### src/rtl/pc_seq_ctrl.sv
// pc_seq_ctrl: program-counter sequencer for an instruction fetch port.
// A three-state FSM (BOOT, FETCH, HOLD) issues fetch requests for the
// registered pc. It advances pc on each completed fetch, takes redirects
// from br_valid/br_target, and withdraws the request while stalled.
module pc_seq_ctrl #(
    parameter int                 WIDTH     = 8,
    parameter logic [WIDTH-1:0]   RESET_VEC = '0
) (
    input  logic              clk,
    input  logic              reset,
    input  logic              stall,
    input  logic              br_valid,
    input  logic [WIDTH-1:0]  br_target,
    input  logic              imem_ready,
    output logic              imem_req,
    output logic [WIDTH-1:0]  pc,
    output logic [1:0]        state,
    output logic [7:0]        fetch_cnt
);

    typedef enum logic [1:0] {
        BOOT   = 2'b00,
        FETCH  = 2'b01,
        HOLD   = 2'b10,
        UNUSED = 2'b11
    } state_t;

    state_t            state_q, state_d;
    logic [WIDTH-1:0]  pc_q, pc_d;
    logic [7:0]        cnt_q, cnt_d;

    // State register; reset wins over everything and lands in BOOT.
    always_ff @(posedge clk) begin
        if (reset) begin
            state_q <= BOOT;
        end else begin
            state_q <= state_d;
        end
    end

    // Next-state logic. Every FETCH outcome (branch, completed fetch,
    // withdrawn request, waiting) goes to HOLD exactly when stall is high,
    // so FETCH and HOLD share the same stall-driven transition.
    always_comb begin
        state_d = BOOT;
        case (state_q)
            BOOT:    state_d = FETCH;
            FETCH:   state_d = stall ? HOLD : FETCH;
            HOLD:    state_d = stall ? HOLD : FETCH;
            default: state_d = BOOT;
        endcase
    end

    // Next pc and fetch counter. A branch outranks a simultaneous ready,
    // so that fetch is neither counted nor allowed to advance pc.
    always_comb begin
        pc_d  = pc_q;
        cnt_d = cnt_q;
        case (state_q)
            FETCH: begin
                if (br_valid) begin
                    pc_d = br_target;
                end else if (imem_ready) begin
                    pc_d  = pc_q + WIDTH'(1);
                    cnt_d = cnt_q + 8'd1;
                end
            end
            HOLD: begin
                if (br_valid) begin
                    pc_d = br_target;
                end
            end
            default: begin
                pc_d  = pc_q;
                cnt_d = cnt_q;
            end
        endcase
    end

    // pc and counter registers; both wrap naturally at their widths.
    always_ff @(posedge clk) begin
        if (reset) begin
            pc_q  <= RESET_VEC;
            cnt_q <= 8'd0;
        end else begin
            pc_q  <= pc_d;
            cnt_q <= cnt_d;
        end
    end

    // Moore outputs decoded from the registered state only.
    always_comb begin
        imem_req  = (state_q == FETCH);
        state     = state_q;
        pc        = pc_q;
        fetch_cnt = cnt_q;
    end

endmodule

### config.mk
export PLATFORM = ihp-sg13g2
export DESIGN_NAME = pc_seq_ctrl
export DESIGN_NICKNAME = d
export VERILOG_FILES = /design/src/rtl/pc_seq_ctrl.sv
export SDC_FILE = /design/constraint.sdc
export NUM_CORES = 1
export LEC_CHECK = 0
export ABC_AREA = 1
export ABC_CLOCK_PERIOD_IN_PS = 2000
export BUFFER_PORTS_ARGS = -buffer_cell sg13g2_buf_4
export CAP_MARGIN = 20
export CORE_MARGIN = 35
export CORE_UTILIZATION = 45
export DETAILED_ROUTE_END_ITERATION = 12
export HOLD_SLACK_MARGIN = 0.05
export PLACE_DENSITY = 0.81
export SLEW_MARGIN = 20
export SYNTH_ARGS = -nofsm -noshare
export SYNTH_HDL_FRONTEND = slang
export SYNTH_SLANG_ARGS = --single-unit
### constraint.sdc
create_clock -name clk -period 2 [get_ports clk]
set_clock_uncertainty 0.05 [all_clocks]
set_input_delay 0.2 -clock clk [delete_from_list [all_inputs] [get_ports clk]]
set_output_delay 0.2 -clock clk [all_outputs]
set_load 0.01 [all_outputs]
==> impl_metrics.env, run 1 <==
export IMPL_regToRegSetupSlack_ns=0.82
export IMPL_port_buffer_count=31
export IMPL_cts_buffer_depth=2
export IMPL_hpwl_um=3480
export IMPL_post_place_ws_ns=0.835
export IMPL_vdd_ir_drop_max_mv=1.88
export IMPL_fanout_violations=0
export IMPL_drtPass1Iterations=4
export IMPL_remaining_drc_errors=0
export IMPL_cts_buffers_inserted=5
export IMPL_finalCoreUtilization=0.642
export IMPL_die_y_um=134
export IMPL_maxSlewViolCount=0
export IMPL_worstPathCellList="inv_4 > nor2_1 > nor2_2 > buf_1 > inv_2 > o21ai_1 > a221oi_1"
export IMPL_min_path_type="input port to flip-flop"
export IMPL_most_common_library_cell_in_the_layout_ignoring_fill_and_taps="sg13g2_nand2_1"
export IMPL_timing_setup_critical_path_class="flip-flop to flip-flop"
export IMPL_synth_seq_cells=18
export IMPL_cts_htree_levels=2
export IMPL_route_antenna_remaining_nets=0
export IMPL_post_place_cells=179
export IMPL_clk_root_buffer_cell="sg13g2_buf_2"
export IMPL_cts_sinks=18
export IMPL_drt_first_iter_violations=33
export IMPL_initial_utilization=0.477
export IMPL_n_antenna_cell=0
export IMPL_worst_setup_hold_path_clk_slew_ns=0.06
export IMPL_yosysWarnings=1
export IMPL_dr_wl_metal4_um=68
export IMPL_worstPathMaxFanout=8
export IMPL_max_cap_violations=0
export IMPL_detailroute_wirelength_metal3_um=1720
export IMPL_avgViaCountPerCell=5.28
export IMPL_globalRoute_totalOverflow=0
export IMPL_worst_r2r_start="state[1]"
export IMPL_ios=32
export IMPL_final_min_period_over_clock_period=0.589
export IMPL_hold_path_startpoint="stall"
export IMPL_buffers_inserted_during_post_cts_setup_optimization=0
export IMPL_num_vias=983
export IMPL_worst_hold_path_cells=2
export IMPL_chipWidth_um=134
export IMPL_drt_wl_total_um=4080
export IMPL_filler_cell_count=213
export IMPL_setup_slack_ns=0.823
export IMPL_placeableCoreArea_um2=3860
export IMPL_critical_path_startpoint="state[1]"
export IMPL_timing_setup_tns_ns=0
export IMPL_tritoncts="built"
export IMPL_power_per_cell_area_nw_per_um2=297
export IMPL_largest_net_degree_at_the_start_of_global_routing=9
export IMPL_synth_area_um2=1840
export IMPL_grt_util_all_layers=0.0331
export IMPL_cp_start_kind="flip-flop"
export IMPL_timing_final_setup_violations=0
export IMPL_layout_cells_non_filler=186
export IMPL_grt_antenna_before_repair=0
export IMPL_p_leak_nw=97.9
export IMPL_hold_worst_slack_ns=0.104
export IMPL_wirelength_metal2_um=2290
export IMPL_worst_skew_pair_late_latency_ns=0.19
export IMPL_unrepaired_setup_endpoints_after_global_routing="no"
export IMPL_ff2ff_path_depth=7
export IMPL_via_count_of_the_first_global_routing_pass=994
export IMPL_layout_area_overhead_vs_synth_pct=34.5
export IMPL_tap_cells=0
export IMPL_grt_first_pass_wirelength_um=6420
export IMPL_tightest_slew_ns=0.308
export IMPL_max_slew_margin=0.877
export IMPL_final_period_minus_worst_setup_slack_ns=1.18
export IMPL_run_status="finished clean"
export IMPL_fmax_mhz=849
export IMPL_most_frequent_cells_in_the_layout="sg13g2_nand2_1 (33), sg13g2_buf_4 (31), sg13g2_dfrbpq_1 (18), sg13g2_tiehi (18), sg13g2_inv_1 (15)"
export IMPL_hold_buffers=0
export IMPL_cts_resized_gates=0
export IMPL_dr_max_layer_used="Metal4"
export IMPL_arrival_ns=1.17
export IMPL_postSynthAreaPerCell_um2=14.2
export IMPL_critical_path_slowest_cell="sg13g2_dfrbpq_1"
export IMPL_share_of_cells_above_drive_strength_1=0.263
export IMPL_cp_slowest_stage_delay_ns=0.24
export IMPL_dieArea_um2=18000
export IMPL_nNetsFinal=199
export IMPL_critPathCaptureType="flip-flop"
export IMPL_final_hold_violation_count=0
export IMPL_timing_critical_path_required_ns=2.00
export IMPL_detail_route_wl_per_cell_um=21.9
export IMPL_netlist_cell_type_count=24
export IMPL_synthesis_instances=130
export IMPL_yosysSeqAreaShare=0.478
export IMPL_globalplace_congestion=0.507
export IMPL_rows=16
[metal layers]
metal,track usage,up-vias
Metal5,0,-
Metal4,0.000505,0
Metal3,0.0523,14
Metal2,0.0831,438
Metal1,-,531
[Yosys cell counts, drive strengths merged]
library cell / n / share of area
nand2: 35 / 0.14
dfrbpq: 18 / 0.48
inv: 17 / 0.056
a21oi: 14 / 0.069
nor2: 8 / 0.035
nor3: 8 / 0.051
o21ai: 8 / 0.039
nand3: 5 / 0.025
a221oi: 3 / 0.024
nand2b: 3 / 0.015
and2: 2 / 0.011
nand4: 2 / 0.012
nor2b: 2 / 0.012
xnor2: 2 / 0.016
buf: 1 / 0.0039
tiehi: 1 / 0.0039
xor2: 1 / 0.0079
[worst paths after layout]
check	to
setup reg to reg	pc[2]
setup / recovery	pc[2]
hold / removal	state[0]
hold reg to reg	fetch_cnt[4]
[power breakdown]
group / switching [mW] / internal (mW)
Clock: 0.0786 / 0.0526
Sequential: 0.0108 / 0.504
Combinational: 0.0466 / 0.0424
Total: 0.136 / 0.599
[cell families (layout without fill, tap and decap cells)]
family          after synthesis  in the layout  synth area share
simple gates                 65             65             0.302
compound gates               25             25             0.132
flops                        18             18             0.478
buf+inv                      18             57            0.0600
xor+xnor                      3              3            0.0236
other cells                   1             18           0.00394
[state kept, by name (all words and copies together), names as in the netlist]
name / cells
fetch_cnt: 8
pc: 8
state: 2
[through the flow]
step / cell area (um2) / power (mW)
3_3_place_gp: 2420 / 0.611
2_1_floorplan: 1970 / 0.563
6_report: 2480 / 0.735
3_5_place_dp: 2420 / 0.613
5_1_grt: 2480 / 0.765
4_1_cts: 2480 / 0.741
[area by class of cell]
class,instances,area [um2],area share
tie,18,131,0.0527
sequential,18,882,0.356
timing repair buffer,33,464,0.187
inverter,17,103,0.0417
multi-input combinational,93,844,0.340
clock buffer,5,45.4,0.0183
clock inverter,2,10.9,0.00439
[critical path, delay by kind of cell, from the launching register on]
kind / cells / cell delay [ns]
flip-flops: 1 / 0.24
AND/OR/NAND/NOR: 2 / 0.19
AO/OA/AOI/OAI: 2 / 0.24
buffers and inverters: 3 / 0.31
Note: power is estimated with default switching activity, not from simulation.
==> inputs of run 2 (changes only) <==
ABC_AREA = 0   (was 1)
ABC_CLOCK_PERIOD_IN_PS = 1200   (was 2000)
PLACE_DENSITY = 0.8   (was 0.81)
clock period = 1.2 ns   (was 2 ns; I/O delays follow)
==> run 2 against run 1 <==
- hold slack got worse by 0.029 ns
- first-iteration DRC count increased to 3.2 times the previous value
- final cell count up 6.5%
- worst setup slack got worse by 0.70 ns
- die area up 4.6%
- critical path type unchanged
- largest cell class is now multi-input gates
- largest power group unchanged
==> impl_metrics.env, run 2 <==
export IMPL_maxSlewViolCount=0
export IMPL_n_antenna_cell=0
export IMPL_yosysSeqAreaShare=0.436
export IMPL_worstPathMaxFanout=3
export IMPL_cts_buffer_depth=2
export IMPL_worst_setup_hold_path_clk_slew_ns=0.05
export IMPL_p_switching_uw=242
export IMPL_max_slew_margin=0.938
export IMPL_setup_slack_ns=0.119
export IMPL_tritoncts="built"
export IMPL_tap_cells=0
export IMPL_cp_slowest_stage_delay_ns=0.19
export IMPL_initial_utilization=0.501
export IMPL_grt_util_all_layers=0.0331
export IMPL_critical_path_startpoint="state[1]"
export IMPL_num_vias=1091
export IMPL_critical_path_slowest_cell="sg13g2_dfrbpq_1"
export IMPL_final_min_period_over_clock_period=0.901
export IMPL_tightest_slew_ns=0.156
export IMPL_ff2ff_path_depth=6
export IMPL_remaining_drc_errors=0
export IMPL_timing_final_setup_violations=0
export IMPL_worstPathCellList="nand2b_2 > buf_1 > nor4_1 > buf_1 > a21o_1 > a21oi_1"
export IMPL_power_frac_clock=0.182
export IMPL_grt_antenna_before_repair=0
export IMPL_cts_htree_levels=2
export IMPL_run_status="finished clean"
export IMPL_p_seq_frac=0.677
export IMPL_rows=16
export IMPL_dr_wl_metal4_um=134
export IMPL_drt_wl_total_um=4690
export IMPL_timing_critical_path_required_ns=1.22
export IMPL_fmax_mhz=925
export IMPL_route_antenna_remaining_nets=0
export IMPL_placeableCoreArea_um2=4040
export IMPL_netlist_cell_type_count=28
export IMPL_cp_start_kind="flip-flop"
export IMPL_post_synth_top_count_cell="sg13g2_dfrbpq_1"
export IMPL_port_buffer_count=31
export IMPL_power_switching_fraction=0.192
export IMPL_yosysWarnings=1
export IMPL_synth_area_um2=2020
export IMPL_critPathCaptureType="flip-flop"
export IMPL_drtPass1Iterations=4
export IMPL_drt_first_iter_violations=107
export IMPL_synth_seq_cells=18
export IMPL_cts_sinks=18
export IMPL_p_leak_nw=98.9
export IMPL_vdd_ir_drop_max_mv=6.55
export IMPL_min_path_type="input port to flip-flop"
export IMPL_timing_setup_critical_path_class="flip-flop to flip-flop"
export IMPL_fanout_violations=0
export IMPL_layout_area_overhead_vs_synth_pct=35.1
export IMPL_detail_route_wl_per_cell_um=23.7
export IMPL_most_frequent_cells_in_the_layout="sg13g2_buf_4 (31), sg13g2_dfrbpq_1 (18), sg13g2_tiehi (18), sg13g2_buf_1 (14), sg13g2_o21ai_1 (12)"
export IMPL_chipWidth_um=137
export IMPL_synthDominantAreaCellType="sg13g2_dfrbpq_1"
export IMPL_dr_max_layer_used="Metal5"
export IMPL_timing_critical_path_buf_inv=2
export IMPL_postSynth_topFlopCell="sg13g2_dfrbpq_1"
export IMPL_detailroute_wirelength_metal3_um=2000
export IMPL_largest_net_degree_at_the_start_of_global_routing=9
export IMPL_synthTopCellsByCount="sg13g2_dfrbpq_1 (18), sg13g2_o21ai_1 (12), sg13g2_nor2_1 (10)"
export IMPL_timing_setup_tns_ns=0
export IMPL_critical_path_top_delay_family="simple AND/OR/NAND/NOR gates"
export IMPL_arrival_ns=1.10
export IMPL_synthesis_instances=132
export IMPL_critPathMostFrequentCell="sg13g2_buf_1"
export IMPL_globalRoute_totalOverflow=0
export IMPL_most_common_library_cell_in_the_layout_ignoring_fill_and_taps="sg13g2_buf_4"
export IMPL_avgViaCountPerCell=5.51
export IMPL_final_period_minus_worst_setup_slack_ns=1.08
export IMPL_final_hold_violation_count=0
export IMPL_post_synth_top_area_fraction=0.436
export IMPL_wirelength_metal2_um=2540
export IMPL_worst_r2r_start="state[1]"
export IMPL_power_per_cell_area_nw_per_um2=460
export IMPL_filler_cell_count=199
export IMPL_globalplace_congestion=0.519
export IMPL_critical_path_cell_count=6
export IMPL_cts_buffers_inserted=5
export IMPL_via_count_of_the_first_global_routing_pass=1026
export IMPL_postSynthAreaPerCell_um2=15.3
export IMPL_p_int_mw=1.01
export IMPL_post_place_ws_ns=0.0888
export IMPL_grt_first_pass_wirelength_um=6930
export IMPL_unrepaired_setup_endpoints_after_global_routing="no"
export IMPL_ios=32
export IMPL_worst_hold_path_cells=3
export IMPL_clk_root_buffer_cell="sg13g2_buf_2"
export IMPL_share_of_cells_above_drive_strength_1=0.207
export IMPL_synthTopCellsByArea="sg13g2_dfrbpq_1 (44%), sg13g2_o21ai_1 (5.4%), sg13g2_a21oi_1 (3.6%)"
export IMPL_hpwl_um=3880
export IMPL_max_cap_violations=0
export IMPL_regToRegSetupSlack_ns=0.12
export IMPL_final_cell_area_um2=2730
export IMPL_die_y_um=137
export IMPL_hold_path_startpoint="br_target[0]"
export IMPL_combPwrFrac=0.141
export IMPL_worst_skew_pair_late_latency_ns=0.20
export IMPL_nNetsFinal=211
export IMPL_placedInstanceArea_um2=2640
export IMPL_cts_resized_gates=0
export IMPL_dieArea_um2=18800
## run 2: repair_timing
item	in CTS	in global routing
setup buffers	0	3
hold buffers	1	0
endpoints found under the hold margin	1	0
setup endpoints to repair	0	2
## run 2: cell families after synthesis
kind of cell,after synthesis,share of synthesized area
mux,4,0.0359
flops,18,0.436
buf+inv,16,0.0592
simple gates,56,0.263
other cells,1,0.00359
compound gates,31,0.159
xor+xnor,6,0.0431
## run 2: metal layers
layer,vias to the layer above,track usage
Metal5,-,0
Metal4,2,0
Metal3,24,0.0528
Metal2,474,0.0828
Metal1,591,-
## run 2: path summary, 6_finish.rpt
kind / endpoint
max reg2reg: fetch_cnt[7]
max: fetch_cnt[7]
min reg2reg: pc[4]
min: pc[0]
## run 2: cell type report
cell class              instances  area (um2)  area share
clock buffers                   5        45.4      0.0166
clock inverters                 2        10.9     0.00399
inverters                       9        54.4      0.0199
multi-input cells              97        1010       0.371
flip-flops and latches         18         882       0.323
tie cells                      18         131      0.0478
repair buffers                 49         595       0.218
## run 2: worst min-delay path, stage by stage
cell and delay (ns):
sg13g2_buf_4 0.06, sg13g2_nand3b_1 0.04, sg13g2_a21oi_1 0.06
## run 2: metrics by stage
stage | hold slack [ns] | std cells | total power [mW] | utilization
3_3_place_gp | 0.244 | 187 | 1.03 | 0.653
5_1_grt | 0.0604 | 198 | 1.30 | 0.677
2_1_floorplan | 0.156 | 149 | 0.953 | -
4_1_cts | 0.0608 | 195 | 1.26 | 0.671
3_5_place_dp | 0.247 | 187 | 1.03 | 0.653
6_report | 0.0754 | 198 | 1.26 | 0.677
## run 2: power by group through the flow
stage | clock [mW] | sequential [mW] | combinational (mW)
global placement | 0 | 0.863 | 0.167
finish | 0.229 | 0.850 | 0.176
detailed placement | 0 | 0.864 | 0.171
floorplan | 0 | 0.867 | 0.0863
global route | 0.261 | 0.851 | 0.194
CTS | 0.236 | 0.850 | 0.174
==> inputs of run 3 (changes only) <==
ABC_CLOCK_PERIOD_IN_PS = 1100   (was 1200)
clock period = 1.1 ns   (was 1.2 ns; I/O delays follow)
==> run 3 against run 2 <==
- clock-buffer cell count unchanged
- power increased by 8.9%
- via count about the same
- sequential power increased by 8.6%
- first-iteration DRC count decreased by 47%
- critical path depth unchanged
- non-clock buffer count increased by 8
- sequential cell count unchanged
- final cell count increased by 4.0%
- critical endpoint is now pc[0]
- highest routed layer is now Metal4
==> impl_metrics.env, run 3 (synthesis gave the netlist of run 2 again) <==
export IMPL_grt_antenna_before_repair=0
export IMPL_unrepaired_setup_endpoints_after_global_routing="no"
export IMPL_placeableCoreArea_um2=4040
export IMPL_n_antenna_cell=0
export IMPL_final_period_minus_worst_setup_slack_ns=1.05
export IMPL_final_hold_violation_count=0
export IMPL_critical_path_cell_count=6
export IMPL_fanout_violations=0
export IMPL_most_common_library_cell_in_the_layout_ignoring_fill_and_taps="sg13g2_buf_4"
export IMPL_max_cap_violations=0
export IMPL_cts_htree_levels=2
export IMPL_grt_first_pass_wirelength_um=7420
export IMPL_post_place_ws_ns=-0.00241
export IMPL_dieArea_um2=18800
export IMPL_timing_critical_path_required_ns=1.11
export IMPL_maxSlewViolCount=0
export IMPL_critPathCaptureType="flip-flop"
export IMPL_globalRoute_totalOverflow=0
export IMPL_critical_path_startpoint="state[1]"
export IMPL_rows=16
export IMPL_setup_slack_ns=0.0474
export IMPL_layout_cells_non_filler=206
export IMPL_clk_root_buffer_cell="sg13g2_buf_2"
export IMPL_largest_net_degree_at_the_start_of_global_routing=9
export IMPL_layout_area_overhead_vs_synth_pct=38.5
export IMPL_min_path_type="input port to flip-flop"
export IMPL_worstSetupEndpoint="pc[0]"
export IMPL_chipWidth_um=137
export IMPL_arrival_ns=1.06
export IMPL_worst_setup_hold_path_clk_slew_ns=0.06
export IMPL_drtPass1Iterations=3
export IMPL_run_status="finished clean"
export IMPL_vdd_ir_drop_max_mv=4.86
export IMPL_sequential_cell_area_um2=884
export IMPL_post_place_cells=196
export IMPL_cp_slowest_stage_delay_ns=0.19
export IMPL_dr_wl_metal4_um=61
export IMPL_finalCoreUtilization=0.694
export IMPL_globalplace_congestion=0.517
export IMPL_regToRegSetupSlack_ns=0.05
export IMPL_drt_first_iter_violations=57
export IMPL_filler_cell_count=211
export IMPL_worst_r2r_start="state[1]"
export IMPL_max_slew_margin=0.929
export IMPL_p_int_mw=1.11
export IMPL_ios=32
export IMPL_worstPathCellList="nand2b_2 > inv_4 > a22oi_1 > buf_2 > mux2_1 > a21oi_2"
export IMPL_hold_worst_slack_ns=0.0737
export IMPL_p_leak_nw=93.2
export IMPL_via_count_of_the_first_global_routing_pass=1099
export IMPL_tightest_slew_ns=0.178
export IMPL_most_frequent_cells_in_the_layout="sg13g2_buf_4 (31), sg13g2_buf_1 (23), sg13g2_tiehi (18), sg13g2_dfrbpq_1 (17), sg13g2_o21ai_1 (12)"
export IMPL_worstPathMaxFanout=6
export IMPL_critical_path_top_delay_family="compound AO/OA/AOI/OAI gates"
export IMPL_timing_final_setup_violations=0
export IMPL_tritoncts="built"
export IMPL_p_switching_uw=256
export IMPL_wirelength_metal2_um=2800
export IMPL_power_per_cell_area_nw_per_um2=488
export IMPL_grt_util_all_layers=0.0349
export IMPL_ff2ff_path_depth=6
export IMPL_power_frac_clock=0.171
export IMPL_timing_critical_path_buf_inv=2
export IMPL_num_vias=1092
export IMPL_cp_start_kind="flip-flop"
export IMPL_share_of_cells_above_drive_strength_1=0.209
export IMPL_remaining_drc_errors=0
export IMPL_combPwrFrac=0.153
export IMPL_avgViaCountPerCell=5.30
export IMPL_worst_skew_pair_late_latency_ns=0.19
export IMPL_nNetsFinal=219
export IMPL_critical_path_slowest_cell="sg13g2_dfrbpq_1"
export IMPL_p_seq_frac=0.675
export IMPL_timing_setup_critical_path_class="flip-flop to flip-flop"
export IMPL_fmax_mhz=950
export IMPL_route_antenna_remaining_nets=0
export IMPL_cts_buffer_depth=2
export IMPL_power_switching_fraction=0.187
export IMPL_multi_input_area_um2=1020
export IMPL_detailroute_wirelength_metal3_um=2130
export IMPL_port_buffer_count=31
export IMPL_detail_route_wl_per_cell_um=24.2
export IMPL_hpwl_um=4190
export IMPL_cts_buffers_inserted=5
export IMPL_die_y_um=137
export IMPL_regToRegEndpoint="pc[0]"
export IMPL_tap_cells=0
export IMPL_cts_sinks=18
export IMPL_drt_wl_total_um=4990
export IMPL_final_min_period_over_clock_period=0.957
export IMPL_initial_utilization=0.501
-- run 3: cell count changes in the layout (fill, tap and decap cells not counted) --
cell / change
sg13g2_buf_1: +9
sg13g2_dfrbpq_2: +1
sg13g2_a21oi_2: +1
sg13g2_a21oi_1: -1
sg13g2_nand2b_1: -1
sg13g2_buf_2: -1
sg13g2_nand2b_2: +1
sg13g2_dfrbpq_1: -1
-- run 3: per-stage QoR --
stage / cell area [um2] / TNS [ns] / power (mW)
global placement: 2700 / 0 / 1.13
CTS: 2770 / 0 / 1.37
finish: 2800 / 0 / 1.37
global route: 2800 / 0 / 1.42
detailed placement: 2700 / -0.00241 / 1.14
floorplan: 2140 / 0 / 1.04
-- run 3: power groups by stage --
stage	Combinational, mW	Clock [mW]	Sequential, mW
floorplan	0.0941	0	0.945
global placement	0.194	0	0.936
detailed placement	0.201	0	0.937
CTS	0.205	0.245	0.922
global route	0.229	0.272	0.922
finish	0.210	0.234	0.923
-- run 3: per-layer routing --
layer	GRT usage	up-vias	part of all wire
Metal1	-	607	-
Metal4	0	0	0.012
Metal5	0	-	0
Metal3	0.0568	10	0.43
Metal2	0.0858	475	0.56
-- run 3: area by class of cell --
class | instances | area share
inverter | 9 | 0.0194
clock buffer | 5 | 0.0162
sequential | 18 | 0.316
tie | 18 | 0.0467
clock inverter | 2 | 0.00389
timing repair buffer | 57 | 0.233
multi-input combinational | 97 | 0.366
-- run 3: repair_timing --
action,in CTS,in global routing
setup buffers,0,2
hold buffers,1,0
pin swaps,0,2
endpoints found under the hold margin,1,0
endpoints found under the setup margin,1,6
cloned,0,0
resized for setup,1,4
-- run 3: worst reg2reg max path: stages, from the launching register on --
cell	delay [ns]
sg13g2_dfrbpq_1	0.19
sg13g2_nand2b_2	0.11
sg13g2_inv_4	0.03
sg13g2_a22oi_1	0.16
sg13g2_buf_2	0.16
sg13g2_mux2_1	0.18
sg13g2_a21oi_2	0.06
-- run 3: worst min-delay path by stage --
| stage | startpoint | to | slack, ns | cells past startpoint |
|---|---|---|---|---|
| 3_3_place_gp | stall | state[1] | 0.22 | 3 |
| 3_5_place_dp | stall | state[1] | 0.23 | 3 |
| 5_1_grt | br_target[3] | pc[3] | 0.05 | 3 |
| 4_1_cts | br_target[3] | pc[3] | 0.06 | 3 |
| 6_report | br_target[3] | pc[3] | 0.07 | 3 |
| 2_1_floorplan | stall | state[1] | 0.15 | 2 |
